==> src/rtl/fifo_arb_pkg.sv <==
// Shared types and constants for the FIFO write-port arbiter.
package fifo_arb_pkg;

    typedef enum logic {
        ARB_IDLE  = 1'b0,
        ARB_GRANT = 1'b1
    } arb_state_e;

    localparam int ARB_REQUESTERS = 4;
    localparam int ARB_RESET_LAST = ARB_REQUESTERS - 1;

    // Reset value of the last-holder index, so the first scan starts at index 0.
    function automatic int arb_reset_last(input int requesters);
        return requesters - 1;
    endfunction

endpackage

==> src/rtl/fifo_write_arbiter_if.sv <==
// Requester and FIFO write-side signals of the arbiter, grouped as one bundle.
interface fifo_write_arbiter_if #(
    parameter int word_bits  = 8,
    parameter int requesters = 4,
    parameter int req_bits   = 2
);
    logic [requesters-1:0]           req_in;
    logic [requesters*word_bits-1:0] data_in;
    logic [requesters-1:0]           ack_out;
    logic                            fifo_full_in;
    logic [word_bits-1:0]            fifo_data_out;
    logic                            fifo_write_out;
    logic                            grant_valid_out;
    logic [req_bits-1:0]             grant_idx_out;

    modport master (
        output req_in, data_in, fifo_full_in,
        input  ack_out, fifo_data_out, fifo_write_out, grant_valid_out, grant_idx_out
    );

    modport slave (
        input  req_in, data_in, fifo_full_in,
        output ack_out, fifo_data_out, fifo_write_out, grant_valid_out, grant_idx_out
    );
endinterface

==> src/rtl/fifo_write_arbiter_rr_select.sv <==
// Combinational round-robin picker: first set request at or after start_idx_i, wrapping.
module rr_select
    import fifo_arb_pkg::*;
#(
    parameter int requesters = 4,
    parameter int req_bits   = 2
) (
    input  logic [requesters-1:0] req_vec_i,
    input  logic [req_bits-1:0]   start_idx_i,
    output logic                  hit_o,
    output logic [req_bits-1:0]   sel_idx_o
);

    logic [req_bits-1:0] idx_s;

    // Walk offsets from farthest to nearest so the nearest set request wins.
    always_comb begin
        hit_o     = 1'b0;
        sel_idx_o = {req_bits{1'b0}};
        idx_s     = {req_bits{1'b0}};
        for (int k = requesters - 1; k >= 0; k--) begin
            idx_s = req_bits'((int'(start_idx_i) + k) % requesters);
            if (req_vec_i[idx_s]) begin
                hit_o     = 1'b1;
                sel_idx_o = idx_s;
            end else begin
                hit_o     = hit_o;
            end
        end
    end

endmodule

==> src/rtl/fifo_write_arbiter.sv <==
// Round-robin arbiter sharing one FIFO write port among several requesters.
// Define FIFO_ARB_BURST_EN to let a grant cover up to burst_len writes.
module fifo_write_arbiter
    import fifo_arb_pkg::*;
#(
    parameter int word_bits  = 8,
    parameter int requesters = 4,
    parameter int req_bits   = 2,
    parameter int burst_len  = 4
) (
    input  logic               clk_in,
    input  logic               rst_in,
    fifo_write_arbiter_if.slave bus
);

    localparam logic [req_bits-1:0] LAST_IDX = req_bits'(arb_reset_last(requesters));

    arb_state_e          state_q, state_d;
    logic [req_bits-1:0] sel_q, sel_d;
    logic [req_bits-1:0] last_q, last_d;
    logic [req_bits-1:0] base_s, start_s, pick_s;
    logic                hit_s, write_s, limit_s, grant_end_s;
    logic [requesters-1:0] ack_s;
    logic [word_bits-1:0]  wdata_s;
    logic [word_bits-1:0]  data_arr_s [requesters];

`ifdef FIFO_ARB_BURST_EN
    localparam int CNT_BITS = $clog2(burst_len) + 1;
    logic [CNT_BITS-1:0] burst_cnt_q, burst_cnt_d;
`else
    localparam int burst_len_unused = burst_len;
`endif

    for (genvar g = 0; g < requesters; g++) begin : g_data
        assign data_arr_s[g] = bus.data_in[g*word_bits +: word_bits];
    end

    // One picker serves both idle arbitration and end-of-grant handoff; the holder ranks last.
    assign base_s  = (state_q == ARB_GRANT) ? sel_q : last_q;
    assign start_s = (base_s == LAST_IDX) ? {req_bits{1'b0}} : base_s + 1'b1;

    rr_select #(
        .requesters (requesters),
        .req_bits   (req_bits)
    ) u_rr_select (
        .req_vec_i   (bus.req_in),
        .start_idx_i (start_s),
        .hit_o       (hit_s),
        .sel_idx_o   (pick_s)
    );

    assign write_s = (state_q == ARB_GRANT) && bus.req_in[sel_q] && !bus.fifo_full_in;

`ifdef FIFO_ARB_BURST_EN
    assign limit_s = (burst_cnt_q == CNT_BITS'(burst_len - 1));
`else
    assign limit_s = 1'b1;
`endif

    assign grant_end_s = !bus.req_in[sel_q] || (write_s && limit_s);

    // Write strobe, ack pulse and write data, all zero outside a write cycle.
    always_comb begin
        ack_s   = {requesters{1'b0}};
        wdata_s = {word_bits{1'b0}};
        if (write_s) begin
            ack_s[sel_q] = 1'b1;
            wdata_s      = data_arr_s[sel_q];
        end else begin
            ack_s = {requesters{1'b0}};
        end
    end

    assign bus.fifo_write_out  = write_s;
    assign bus.ack_out         = ack_s;
    assign bus.fifo_data_out   = wdata_s;
    assign bus.grant_valid_out = (state_q == ARB_GRANT);
    assign bus.grant_idx_out   = sel_q;

    // Next-state logic for grant acquisition, handoff and release.
    always_comb begin
        state_d = state_q;
        sel_d   = sel_q;
        last_d  = last_q;
`ifdef FIFO_ARB_BURST_EN
        burst_cnt_d = burst_cnt_q;
`endif
        case (state_q)
            ARB_IDLE: begin
                if (hit_s) begin
                    state_d = ARB_GRANT;
                    sel_d   = pick_s;
`ifdef FIFO_ARB_BURST_EN
                    burst_cnt_d = {CNT_BITS{1'b0}};
`endif
                end else begin
                    state_d = ARB_IDLE;
                end
            end
            ARB_GRANT: begin
                if (grant_end_s) begin
                    last_d = sel_q;
                    if (hit_s) begin
                        sel_d = pick_s;
`ifdef FIFO_ARB_BURST_EN
                        burst_cnt_d = {CNT_BITS{1'b0}};
`endif
                    end else begin
                        state_d = ARB_IDLE;
                    end
                end else begin
                    state_d = ARB_GRANT;
`ifdef FIFO_ARB_BURST_EN
                    if (write_s) begin
                        burst_cnt_d = burst_cnt_q + 1'b1;
                    end else begin
                        burst_cnt_d = burst_cnt_q;
                    end
`endif
                end
            end
            default: begin
                state_d = ARB_IDLE;
            end
        endcase
    end

    // Arbiter state registers.
    always_ff @(posedge clk_in or negedge rst_in) begin
        if (!rst_in) begin
            state_q <= ARB_IDLE;
            sel_q   <= {req_bits{1'b0}};
            last_q  <= LAST_IDX;
`ifdef FIFO_ARB_BURST_EN
            burst_cnt_q <= {CNT_BITS{1'b0}};
`endif
        end else begin
            state_q <= state_d;
            sel_q   <= sel_d;
            last_q  <= last_d;
`ifdef FIFO_ARB_BURST_EN
            burst_cnt_q <= burst_cnt_d;
`endif
        end
    end

endmodule

==> src/flat_wrapper.sv <==
// flat-port wrapper written by rule: the top's interface ports become plain ports
module fifo_write_arbiter_flat import fifo_arb_pkg::*;
#(
    parameter int word_bits  = 8,
    parameter int requesters = 4,
    parameter int req_bits   = 2,
    parameter int burst_len  = 4
)
  (clk_in, rst_in, bus_req_in, bus_data_in, bus_fifo_full_in, bus_ack_out, bus_fifo_data_out, bus_fifo_write_out, bus_grant_valid_out, bus_grant_idx_out);
  fifo_write_arbiter_if #(.word_bits(word_bits), .requesters(requesters), .req_bits(req_bits)) bus_i ();
  input  logic clk_in;
  input  logic rst_in;
  input wire logic [$bits(bus_i.req_in)-1:0] bus_req_in;
  input wire logic [$bits(bus_i.data_in)-1:0] bus_data_in;
  input wire logic [$bits(bus_i.fifo_full_in)-1:0] bus_fifo_full_in;
  output wire logic [$bits(bus_i.ack_out)-1:0] bus_ack_out;
  output wire logic [$bits(bus_i.fifo_data_out)-1:0] bus_fifo_data_out;
  output wire logic [$bits(bus_i.fifo_write_out)-1:0] bus_fifo_write_out;
  output wire logic [$bits(bus_i.grant_valid_out)-1:0] bus_grant_valid_out;
  output wire logic [$bits(bus_i.grant_idx_out)-1:0] bus_grant_idx_out;
  assign bus_i.req_in = bus_req_in;
  assign bus_i.data_in = bus_data_in;
  assign bus_i.fifo_full_in = bus_fifo_full_in;
  assign bus_ack_out = bus_i.ack_out;
  assign bus_fifo_data_out = bus_i.fifo_data_out;
  assign bus_fifo_write_out = bus_i.fifo_write_out;
  assign bus_grant_valid_out = bus_i.grant_valid_out;
  assign bus_grant_idx_out = bus_i.grant_idx_out;
  fifo_write_arbiter #(.word_bits(word_bits), .requesters(requesters), .req_bits(req_bits), .burst_len(burst_len)) u_core (.clk_in(clk_in), .rst_in(rst_in), .bus(bus_i));
endmodule
==> config.mk <==
export PLATFORM = ihp-sg13g2
export DESIGN_NAME = fifo_write_arbiter_flat
export DESIGN_NICKNAME = d
export VERILOG_FILES = /design/src/rtl/fifo_arb_pkg.sv /design/src/rtl/fifo_write_arbiter_if.sv /design/src/rtl/fifo_write_arbiter_rr_select.sv /design/src/rtl/fifo_write_arbiter.sv /design/src/flat_wrapper.sv
export SDC_FILE = /design/constraint.sdc
export NUM_CORES = 1
export LEC_CHECK = 0
export BUFFER_PORTS_ARGS = -buffer_cell sg13g2_buf_1
export CORE_AREA = 20 20 83 86
export CTS_CLUSTER_DIAMETER = 50
export DETAILED_ROUTE_END_ITERATION = 16
export DIE_AREA = 0 0 103 106
export SLEW_MARGIN = 5
export SYNTH_ARGS = -nofsm -noshare
export SYNTH_HDL_FRONTEND = slang
export SYNTH_SLANG_ARGS = --single-unit
==> constraint.sdc <==
create_clock -name clk_in -period 1.02 [get_ports clk_in]
set_clock_uncertainty 0.2 [all_clocks]
set_input_delay 0 -clock clk_in [delete_from_list [all_inputs] [get_ports clk_in]]
set_output_delay 0 -clock clk_in [all_outputs]
set_load 0.01 [all_outputs]
==> ihp-sg13g2_excerpts/config.mk <==
# Excerpt of ihp-sg13g2/config.mk
# The design's config.mk overrides what is set with ?=.
export DONT_USE_CELLS += \
sg13g2_lgcp_1 \
sg13g2_sighold \
sg13g2_slgcp_1 \
sg13g2_dfrbp_2
export IO_PLACER_V ?= Metal2
export IO_PLACER_H ?= Metal3
export CORE_MARGIN ?= 17.5
export PLACE_DENSITY ?= 0.65
export MIN_ROUTING_LAYER    ?= Metal2
export MAX_ROUTING_LAYER    ?= Metal5
==> ihp-sg13g2_excerpts/tech.lef <==
# Excerpt of ihp-sg13g2/lef/sg13g2_tech.lef
LAYER Metal1
  TYPE ROUTING ;
  DIRECTION HORIZONTAL ;
  PITCH 0.42 ;
  WIDTH 0.16 ;
END Metal1
LAYER Metal2
  TYPE ROUTING ;
  DIRECTION VERTICAL ;
  PITCH 0.48 ;
  WIDTH 0.20 ;
END Metal2
LAYER Metal3
  TYPE ROUTING ;
  DIRECTION HORIZONTAL ;
  PITCH 0.42 ;
  WIDTH 0.20 ;
END Metal3
LAYER Metal4
  TYPE ROUTING ;
  DIRECTION VERTICAL ;
  PITCH 0.48 ;
  WIDTH 0.20 ;
END Metal4
LAYER Metal5
  TYPE ROUTING ;
  DIRECTION HORIZONTAL ;
  PITCH 0.42 ;
  WIDTH 0.20 ;
END Metal5
# Excerpt of ihp-sg13g2/lef/sg13g2_stdcell.lef
SITE CoreSite
  CLASS CORE ;
  SIZE 0.48 BY 3.78 ;
END CoreSite
==> ihp-sg13g2_excerpts/setRC.tcl <==
# Excerpt of ihp-sg13g2/setRC.tcl
# kohm/um and pF/um, for estimates until the routed wires are extracted.
set_layer_rc -layer Metal2 -resistance 2.53519E-03 -capacitance 1.69121E-04
set_layer_rc -layer Metal3 -resistance 1.54329E-03 -capacitance 1.82832E-04
set_layer_rc -layer Metal4 -resistance 6.31424E-04 -capacitance 1.66454E-04
set_layer_rc -layer Metal5 -resistance 6.84051E-04 -capacitance 8.57431E-05
set_wire_rc -signal -resistance 2.07259E-03 -capacitance 1.73072E-04
set_wire_rc -clock -resistance 2.48603E-03 -capacitance 1.44812E-04
==> ihp-sg13g2_excerpts/cells.lib <==
/* Parts of the Liberty data used for synthesis and timing (excerpt, values as in the source).
   Cells: for some kinds of gate, the type with the most total area after synthesis. It also covers
   part of the worst setup path after synthesis. Some of that path's arcs have their delay table,
   with only the index points near the path's slews and loads. Of an arc's conditions, only those
   that set its delay on the path are kept. Further tables are examples, with their first few index
   points only. Everything else is left out. */
/* ihp-sg13g2/lib/sg13g2_stdcell_typ_1p20V_25C.lib */
library (sg13g2_stdcell_typ_1p20V_25C) {
  delay_model : table_lookup;
  capacitive_load_unit (1,pf);
  leakage_power_unit : "1pW";
  time_unit : "1ns";
  voltage_unit : "1V";
  nom_temperature : 25;
  nom_voltage : 1.2;
  operating_conditions (sg13g2_stdcell_typ_1p20V_25C) {
    process : 1;
    temperature : 25;
    voltage : 1.2;
  }
  power_lut_template (POWER_7x7ds1) {
    variable_1 : input_transition_time;
    variable_2 : total_output_net_capacitance;
  }
  lu_table_template (TIMING_DELAY_7x7ds1) {
    variable_1 : input_net_transition;
    variable_2 : total_output_net_capacitance;
  }
  cell (sg13g2_a21o_1) {
    area : 12.7008;
    pin (X) {
      direction : "output";
      function : "((A1*A2)+B1)";
      timing () {
        related_pin : "A2";
        timing_sense : positive_unate;
        timing_type : combinational;
        when : "!B1";
        cell_fall (TIMING_DELAY_7x7ds1) {
          index_1 ("0.0186, 0.0966, 0.174, 0.3294");
          index_2 ("0.001, 0.0234, 0.039");
          values ( \
            "0.100553, 0.165033, 0.201213", \
            "0.131804, 0.196942, 0.23306", \
            "0.153553, 0.220067, 0.256482", \
            "0.18601, 0.25557, 0.292401" \
          );
        }
      }
    }
    pin (A1) {
      direction : "input";
      capacitance : 0.00271758;
    }
    pin (A2) {
      direction : "input";
      capacitance : 0.00280734;
    }
    pin (B1) {
      direction : "input";
      capacitance : 0.00263163;
    }
  }
  cell (sg13g2_buf_8) {
    area : 23.5872;
    pin (X) {
      direction : "output";
      function : "A";
      timing () {
        related_pin : "A";
        timing_sense : positive_unate;
        timing_type : combinational;
        cell_fall (TIMING_DELAY_7x7ds1) {
          index_1 ("0.0186, 0.0966, 0.174");
          index_2 ("0.001, 0.1872");
          values ( \
            "0.0630408, 0.128584", \
            "0.100198, 0.166951", \
            "0.124937, 0.193854" \
          );
        }
      }
    }
    pin (A) {
      direction : "input";
      capacitance : 0.00856578;
    }
  }
  cell (sg13g2_dfrbpq_1) {
    area : 48.9888;
    cell_leakage_power : 510.516;
    pin (Q) {
      direction : "output";
      function : "IQ";
      timing () {
        related_pin : "CLK";
        timing_sense : non_unate;
        timing_type : rising_edge;
        cell_fall (TIMING_DELAY_7x7ds1) {
          index_1 ("0.0186, 0.0966, 0.174");
          index_2 ("0.001, 0.0234");
          values ( \
            "0.154285, 0.209118", \
            "0.191894, 0.246853", \
            "0.217177, 0.272107" \
          );
        }
      }
    }
    pin (CLK) {
      direction : "input";
      capacitance : 0.00276968;
    }
    pin (D) {
      direction : "input";
      capacitance : 0.00141962;
    }
    pin (RESET_B) {
      direction : "input";
      capacitance : 0.00508666;
    }
    ff (IQ,IQN) {
      clear : "RESET_B'";
      clocked_on : "CLK";
      next_state : "D";
    }
  }
  cell (sg13g2_mux4_1) {
    area : 38.1024;
    cell_leakage_power : 464.975;
    pin (X) {
      direction : "output";
      function : "(A0*(!S0*!S1))+(A1*(S0*!S1))+(A2*(!S0*S1))+(A3*(S0*S1))";
      timing () {
        related_pin : "S0";
        timing_sense : negative_unate;
        timing_type : combinational;
        when : "(A2 * !A3 * S1)";
        cell_rise (TIMING_DELAY_7x7ds1) {
          index_1 ("0.0186, 0.0966");
          index_2 ("0.001, 0.0234, 0.039");
          values ( \
            "0.175779, 0.256402, 0.301511", \
            "0.21308, 0.294029, 0.338883" \
          );
        }
      }
      internal_power () {
        related_pin : "S1";
        rise_power (POWER_7x7ds1) {
          index_1 ("0.0186, 0.0966, 0.174");
          index_2 ("0.001, 0.0234, 0.039");
          values ( \
            "0.00743647, 0.00773567, 0.00778137", \
            "0.00772987, 0.00809227, 0.00811607", \
            "0.00800182, 0.00827592, 0.00834792" \
          );
        }
      }
    }
    pin (A0) {
      direction : "input";
      capacitance : 0.0027824;
    }
    pin (A1) {
      direction : "input";
      capacitance : 0.00275974;
    }
    pin (A2) {
      direction : "input";
      capacitance : 0.00278105;
    }
    pin (A3) {
      direction : "input";
      capacitance : 0.00284281;
    }
    pin (S0) {
      direction : "input";
      capacitance : 0.00824878;
    }
    pin (S1) {
      direction : "input";
      capacitance : 0.00501805;
    }
  }
  cell (sg13g2_nand3_1) {
    area : 9.072;
    pin (Y) {
      direction : "output";
      function : "!(A*B*C)";
      timing () {
        related_pin : "C";
        timing_sense : negative_unate;
        timing_type : combinational;
        cell_fall (TIMING_DELAY_7x7ds1) {
          index_1 ("0.0186, 0.0966");
          index_2 ("0.001, 0.0234, 0.039");
          values ( \
            "0.0571511, 0.192513, 0.285443", \
            "0.0828929, 0.223763, 0.317191" \
          );
        }
      }
    }
    pin (A) {
      direction : "input";
      capacitance : 0.00287977;
    }
    pin (B) {
      direction : "input";
      capacitance : 0.00300949;
    }
    pin (C) {
      direction : "input";
      capacitance : 0.00297917;
    }
  }
  cell (sg13g2_nor2b_1) {
    area : 9.072;
    cell_leakage_power : 130.258;
    pin (Y) {
      direction : "output";
      function : "!(A+!B_N)";
    }
    pin (A) {
      direction : "input";
      capacitance : 0.00292348;
    }
    pin (B_N) {
      direction : "input";
      capacitance : 0.00226593;
    }
  }
}
# --- Yosys cells after proc, flatten, opt, wreduce, memory -nomap -nowiden ---
# Index checks and enable logic that the tools add are counted.
# Widths: inputs -> output; s select.
word_totals:
  regBits: 5
  inputBits: 39
  out_inout_bits: 16
  elab_cells: 58
classes:
  addsub: 4
  n_lt_le_gt_ge: 7
  n_eq_ne: 2
  mux: 33
  bitwise: 2
  n_reduce_logical: 7
ops:
  columns: ["operator", "count"]
  rows:
  - ["$mux 8", 3]
  - ["$bmux 8 s2", 1]
  - ["$mux 2", 8]
  - ["$lt 2x3->1 const B", 5]
  - ["$mux 1", 12]
  - ["$bmux 1 s2", 5]
  - ["$add 2x1->2 const B", 2]
  - ["$add 2x2->2 const B", 2]
  - ["$mux 4", 1]
  - ["$pmux 2 s2", 1]
  - ["$ge 3x3->1 const B", 1]
  - ["$logic_and 1x1->1", 3]
  - ["$not 2->3", 1]
  - ["$demux 1 s2", 1]
  - ["$eq 2x2->1 const B", 1]
  - ["$ge 2x1->1 const B", 1]
  - ["$logic_not 1->1", 2]
  - ["$ne 2x2->1 const B", 1]
  - ["$pmux 1 s2", 1]
  - ["$reduce_and 2->1", 1]
  - ["$logic_or 1x1->1", 1]
  - ["$not 1->1", 1]

# --- Depth between registers and ports, before layout ---
logic_depth:
  word_depth: 13
  depth_mapped: 5
  ltp_nobuf: 4

# --- Cells and area by module ---
# A second synthesis with hierarchy kept.
unflattened:
  hier_cells: 63
  hier_area_um2: 1126.7
by_module_without_submodules:
  columns: ["mod", "instances", "cells_per_inst", "area_each_um2", "seq_area_each_um2"]
  rows:
  - ["fifo_write_arbiter", 1, 50, 992.5, 244.9]
  - ["rr_select", 1, 13, 134.3, 0.0]

# --- Least setup slack after synthesis ---
# No wires, ideal clock.
synth_path:
  kind: "register to register"
  startpoint: "reg u_core.sel_q[1], in the netlist u_core.bus.grant_idx_out[1]"
  endpoint: "reg u_core.sel_q[1], in the netlist u_core.bus.grant_idx_out[1]"
  setup_time_ns: 0.127
  t_arrival_ns: 0.802
  t_required_ns: 0.693
  path_slack_ns: -0.109
  path_stages_with_launch: 6
  n_path_buf: 1
  period_less_slack_ns: 1.129
  cell_sequence: "dfrbpq_1 > buf_8 > mux4_1 > nand3_1 > a21o_1 > o21ai_1"
synth_between:
  elab_chain_cells: 13
  elab_cells_between_ends: 33
  classes_between: "add/sub: 4; eq/ne: 2; mux: 23; reduce/logical: 4"
synth_lines:
  columns: ["item", "line", "rtl"]
  rows:
  - ["start, declared", "fifo_write_arbiter.sv:19", "logic [req_bits-1:0] sel_q, sel_d;"]
  - ["start signal, assigned", "fifo_write_arbiter.sv:132", "sel_q <= {req_bits{1'b0}};"]
  - ["start signal, assigned", "fifo_write_arbiter.sv:139", "sel_q <= sel_d;"]
  - ["$mux 2", "fifo_write_arbiter.sv:39", "assign base_s = (state_q == ARB_GRANT) ? sel_q : last_q;"]
  - ["$add 2x1->2 / $eq 2x2->1 (equally long branches)", "fifo_write_arbiter.sv:40", "assign start_s = (base_s == LAST_IDX) ? {req_bits{1'b0}} : base_s + 1'b1;"]
  - ["$mux 2", "fifo_write_arbiter.sv:40", null]
  - ["$add 2x2->2", "fifo_write_arbiter_rr_select.sv:22", "idx_s = req_bits'((int'(start_idx_i) + k) % requesters);"]
  - ["$bmux 1 s2", "fifo_write_arbiter_rr_select.sv:23", "if (req_vec_i[idx_s]) begin"]
  - ["$mux 1 (implied by the code)", "fifo_write_arbiter_rr_select.sv:23", null]
  - ["$mux 2 / $mux 1 (equally long branches) (4 in a row)", "fifo_write_arbiter_rr_select.sv:23", null]
  - ["$mux 2", "fifo_write_arbiter.sv:90, fifo_write_arbiter.sv:103", null]
  - ["$mux 2", "fifo_write_arbiter.sv:101", "if (grant_end_s) begin"]
  - ["$pmux 2 s2", "fifo_write_arbiter.sv:88", "case (state_q)"]
# Several ways; a longest one is shown, not always the timed one. The select of a mux whose other input is x is not followed.
# A chain may end at the register's enable or synchronous reset.

# --- Worst setup path in the final report ---
layout_path:
  startpoint: "reg u_core.sel_q[1], in the netlist u_core.bus.grant_idx_out[1]"
  endpoint: "out bus_fifo_data_out[3]"
layout_between:
  elab_chain_cells: 5
  elab_cells_between_ends: 9
  classes_between: "mux: 6; bitwise: 1; reduce/logical: 2"
layout_lines:
  columns: ["item", "line", "rtl"]
  rows:
  - ["$not 2->3 (implied by the code) / $bmux 1 s2 (equally long branches)", "fifo_write_arbiter.sv:68, fifo_write_arbiter.sv:52", null]
  - ["$bmux 8 s2 / $mux 1 (equally long branches)", "fifo_write_arbiter.sv:68, fifo_write_arbiter.sv:52", null]
  - ["$mux 8 (implied by the code) / $logic_and 1x1->1 (equally long branches) (2 in a row)", "fifo_write_arbiter.sv:68, fifo_write_arbiter.sv:52", null]
  - ["$mux 8 *", "fifo_write_arbiter.sv:66", "if (write_s) begin"]
  - ["end, declared", "flat_wrapper.sv:17", "output wire logic [$bits(bus_i.fifo_data_out)-1:0] bus_fifo_data_out;"]
# Every way passes the cells marked *; elsewhere a longest branch is shown, timed or not. The select of a mux whose other input is x is not followed.

# --- Cells and area after synthesis, for the excerpt's cell types ---
synth_cells_by_type:
  columns: ["lib_cell", "count", "area_um2"]
  rows:
  - ["mux4_1", 9, 342.9]
  - ["dfrbpq_1", 5, 244.9]
  - ["nor2b_1", 13, 117.9]
  - ["a21o_1", 2, 25.4]
  - ["buf_8", 1, 23.6]
  - ["nand3_1", 2, 18.1]
  - ["other types (17)", 44, 400.8]
  - ["all cells", 76, 1173.8]

# --- Worst setup path after synthesis, arc by arc ---
# No wires, ideal clock.
synth_path_start:
  kind: "register to register"
  launch_clk_at_ns: 0.0000
synth_arcs:
  columns: ["lib_cell", "pins", "edges", "in_slew_ns", "load_cap_pF", "arc_delay_ns"]
  rows:
  - ["dfrbpq_1", "CLK -> Q", "rise -> fall", 0.0000, 0.0184, 0.1879]
  - ["buf_8", "A -> X", "fall -> fall", 0.0644, 0.0301, 0.0952]
  - ["mux4_1", "S0 -> X", "fall -> rise", 0.0283, 0.0090, 0.2093]
  - ["nand3_1", "C -> Y", "rise -> fall", 0.0583, 0.0110, 0.1319]
  - ["a21o_1", "A2 -> X", "fall -> fall", 0.1271, 0.0031, 0.1466]
  - ["o21ai_1", "B1 -> Y", "fall -> rise", 0.0291, 0.0014, 0.0309]
synth_capture:
  t_arrival_ns: 0.8019
  t_required_ns: 0.6926
  path_slack_ns: -0.1092

==> flow_summary_export.csv <==
group,metric,value,unit
logic_synthesis,ys_ff_latch,5,
routing,route.vias.total,805,
sta,min_period,1.19,ns
routing,drtAntennaViolNets,0,
sta,slew_viol_final,0,
routing,viasPerCell,5.55,
global_route,grt_usage,0.0500,
global_route,busiest_layer,"Metal2",
clock_network,insertion_delay,0.15,ns
hold_path,min_path_cells,3,
global_route,grt_pass1_vias,913,
global_route,grt_overflow,0,
placed_design,io_buffers,54,
sta,hold_viol,0,
worst_setup_path,crit_family,"buffers and inverters",
placed_design,routabilityCongestion,0.606,
outcome,violations,"negative setup slack",
finish,syn_to_final_growth,52.5,%
worst_setup_path,max_stage_delay,0.21,ns
clock_network,cts.htree.levels,1,
sta,fin_ws,-0.173,ns
logic_synthesis,yosysSeqAreaShare,0.209,
placed_design,place_ws,-0.0665,ns
pwr,p_leak,134,nW
logic_synthesis,synth.cell_area,1170,um^2
worst_setup_path,cp_num_buf_inv,3,
routing,drtIter0Drc,65,
outcome,run_status,"finished, violations left",
worst_setup_path,start_kind,"flop",
worst_setup_path,path_class,"flop to output pin",
logic_synthesis,yosys.area.top_type,"mux4_1",
floorplanning,core,3770,um^2
global_route,grt_max_degree,9,
floorplanning,die_x,103,um
global_route,grt_pass1_wl,5.93,mm
sta,timing.fmax,838,MHz
worst_setup_path,crit_chain,"mux4_1, nand3b_1, buf_4, buf_8, nor2b_2, buf_2",
pwr,powerDensity,1000,nW/um^2
logic_synthesis,ys_top_cells_by_area,"mux4_1 29%, dfrbpq_1 21%, nor2b_1 10%",
routing,routed_wl,3.83,mm
worst_setup_path,cp_slowest_cell,"mux4_1",
finish,drive_gt1_frac,0.255,
sta,tns,-2.51,ns
worst_setup_path,worst_setup_path_end_kind,"output pin",
logic_synthesis,synthTopCellsByCount,"13 x nor2b_1, 9 x mux4_1, 6 x o21ai_1",
floorplanning,n_tap_cell,0,
global_route,metal2_usage,0.108,
global_route,grtUsagemetal4,0,
worst_setup_path,r2r_cells,5,
floorplanning,io_pins,55,
worst_setup_path,cp.arrival,0.99,ns
clock_network,cts_root_buf,"buf_2",
clock_network,cts.sinks,5,
floorplanning,die_area,10900,um^2
global_route,use_metal3,0.0938,
sta,max_slew_margin,0.944,
finish,fin_nets,185,
logic_synthesis,synth_top_area_frac,0.292,
logic_synthesis,synth.avg_cell_area,15.4,um^2
pwr,ir_drop,8.40,mV
worst_setup_path,crit_cells,6,
logic_synthesis,postSynthNetCount,115,
finish,antenna_cells,0,
sta,fin_crit_sh,1.17,
hold_path,min_path_type,"primary input to flop",
logic_synthesis,ys_types,23,
clock_network,cts_tree,"built",
sta,setup_viol,17,
routing,drtPass1Iterations,4,
job,max-cap-violations,0,
clock_network,clkTransAtPathRegs,0.05,ns
routing,wire_per_inst,26.4,um
worst_setup_path,cp.required,0.82,ns
clock_network,cts_made_buffers,3,
floorplanning,start_util,0.311,
worst_setup_path,crit_fanout,6,
floorplanning,rows,16,
logic_synthesis,yosysMostFrequentCell,"nor2b_1",
logic_synthesis,ys.flop_type,"dfrbpq_1",
sta,worstMarginPinSlew,0.140,ns
placed_design,hpwlAfterDp,3.30,mm
logic_synthesis,synth_warnings,1,
global_route,antenna_found_initial,0,
sta,fanout_violations,0,
routing,drc,0,
logic_synthesis,synthCells,76,
clock_network,cts.path.max_buffers,2,
sta,rsz0062_at_grt,"true",
floorplanning,die_height,106,um
metrics by stage:
| step | area, um^2 | std cells | power, mW | hold WS (ns) | util |
|---|---|---|---|---|---|
| after floorplan | 1220 | 76 | 1.35 | -0.103 | - |
| after global placement | 1680 | 138 | 1.61 | 0.0657 | 0.445 |
| after detailed placement | 1680 | 138 | 1.62 | 0.0713 | 0.445 |
| after CTS | 1780 | 145 | 1.78 | 0.00611 | 0.471 |
| after global routing | 1790 | 145 | 1.90 | 0.0440 | 0.475 |
| final | 1790 | 145 | 1.80 | 0.0229 | 0.475 |
routing by layer:
layer	vias up	part of all wire	wire, um
Metal5	-	0	0
Metal3	12	0.54	2070
Metal1	424	-	-
Metal2	369	0.45	1720
Metal4	0	0.012	45
layout make-up:
type | count | area (um^2)
Sequential cell | 5 | 249
Timing Repair Buffer | 72 | 617
Clock buffer | 3 | 27.2
Clock inverter | 1 | 5.44
Multi-Input combinational cell | 59 | 865
Inverter | 5 | 27.2
Fill cell | 236 | 1980
registers in the layout, indices dropped and copies added (netlist names):
signal and cells:
u_core.bus.grant_idx_out 2, u_core.bus.grant_valid_out 1, u_core.last_q 2
layout by cell type (no fill, tap or decap), drive strengths merged, types with 4 or more instances in the layout:
master and n:
inv 6, mux4 9, and2 4, dfrbpq 5
buf 73, nor3 4, nor2 4, nor2b 13
a22oi 4, o21ai 6
worst min-delay path: stages:
cell and delay [ns]:
buf_1 0.08, or2_1 0.09, or2_1 0.12
report_power, final:
| group | switching, mW | internal (mW) |
|---|---|---|
| combinational | 0.472 | 0.779 |
| clock | 0.0557 | 0.0607 |
| sequential | 0.0535 | 0.374 |
| total | 0.582 | 1.21 |
worst paths after layout:
path	from	to	slack [ns]
hold reg to reg	u_core.last_q[1]	u_core.last_q[1]	0.13
setup reg to reg	u_core.bus.grant_idx_out[1]	u_core.last_q[0]	-0.12
min in group asynchronous	rst_in	u_core.bus.grant_valid_out	0.27
max in group asynchronous	rst_in	u_core.bus.grant_idx_out[0]	0.32
hold / removal	bus_req_in[0]	u_core.bus.grant_valid_out	0.02
setup / recovery	u_core.bus.grant_idx_out[1]	bus_fifo_data_out[3]	-0.17
cell families after synthesis:
logic type | synth area share
buffers and inverters | 0.0897
AND/OR/NAND/NOR | 0.297
AO/OA/AOI/OAI | 0.113
multiplexers | 0.292
flip-flops | 0.209
repair_timing:
item                       4_1_cts  5_1_grt
setup buffers                    1        0
hold buffers                     2        0
resized for setup               15        3
pin swaps                        1        0
setup endpoints to repair       17       17
hold endpoints to repair         7        0
Note: power is estimated with default switching activity, not from simulation.
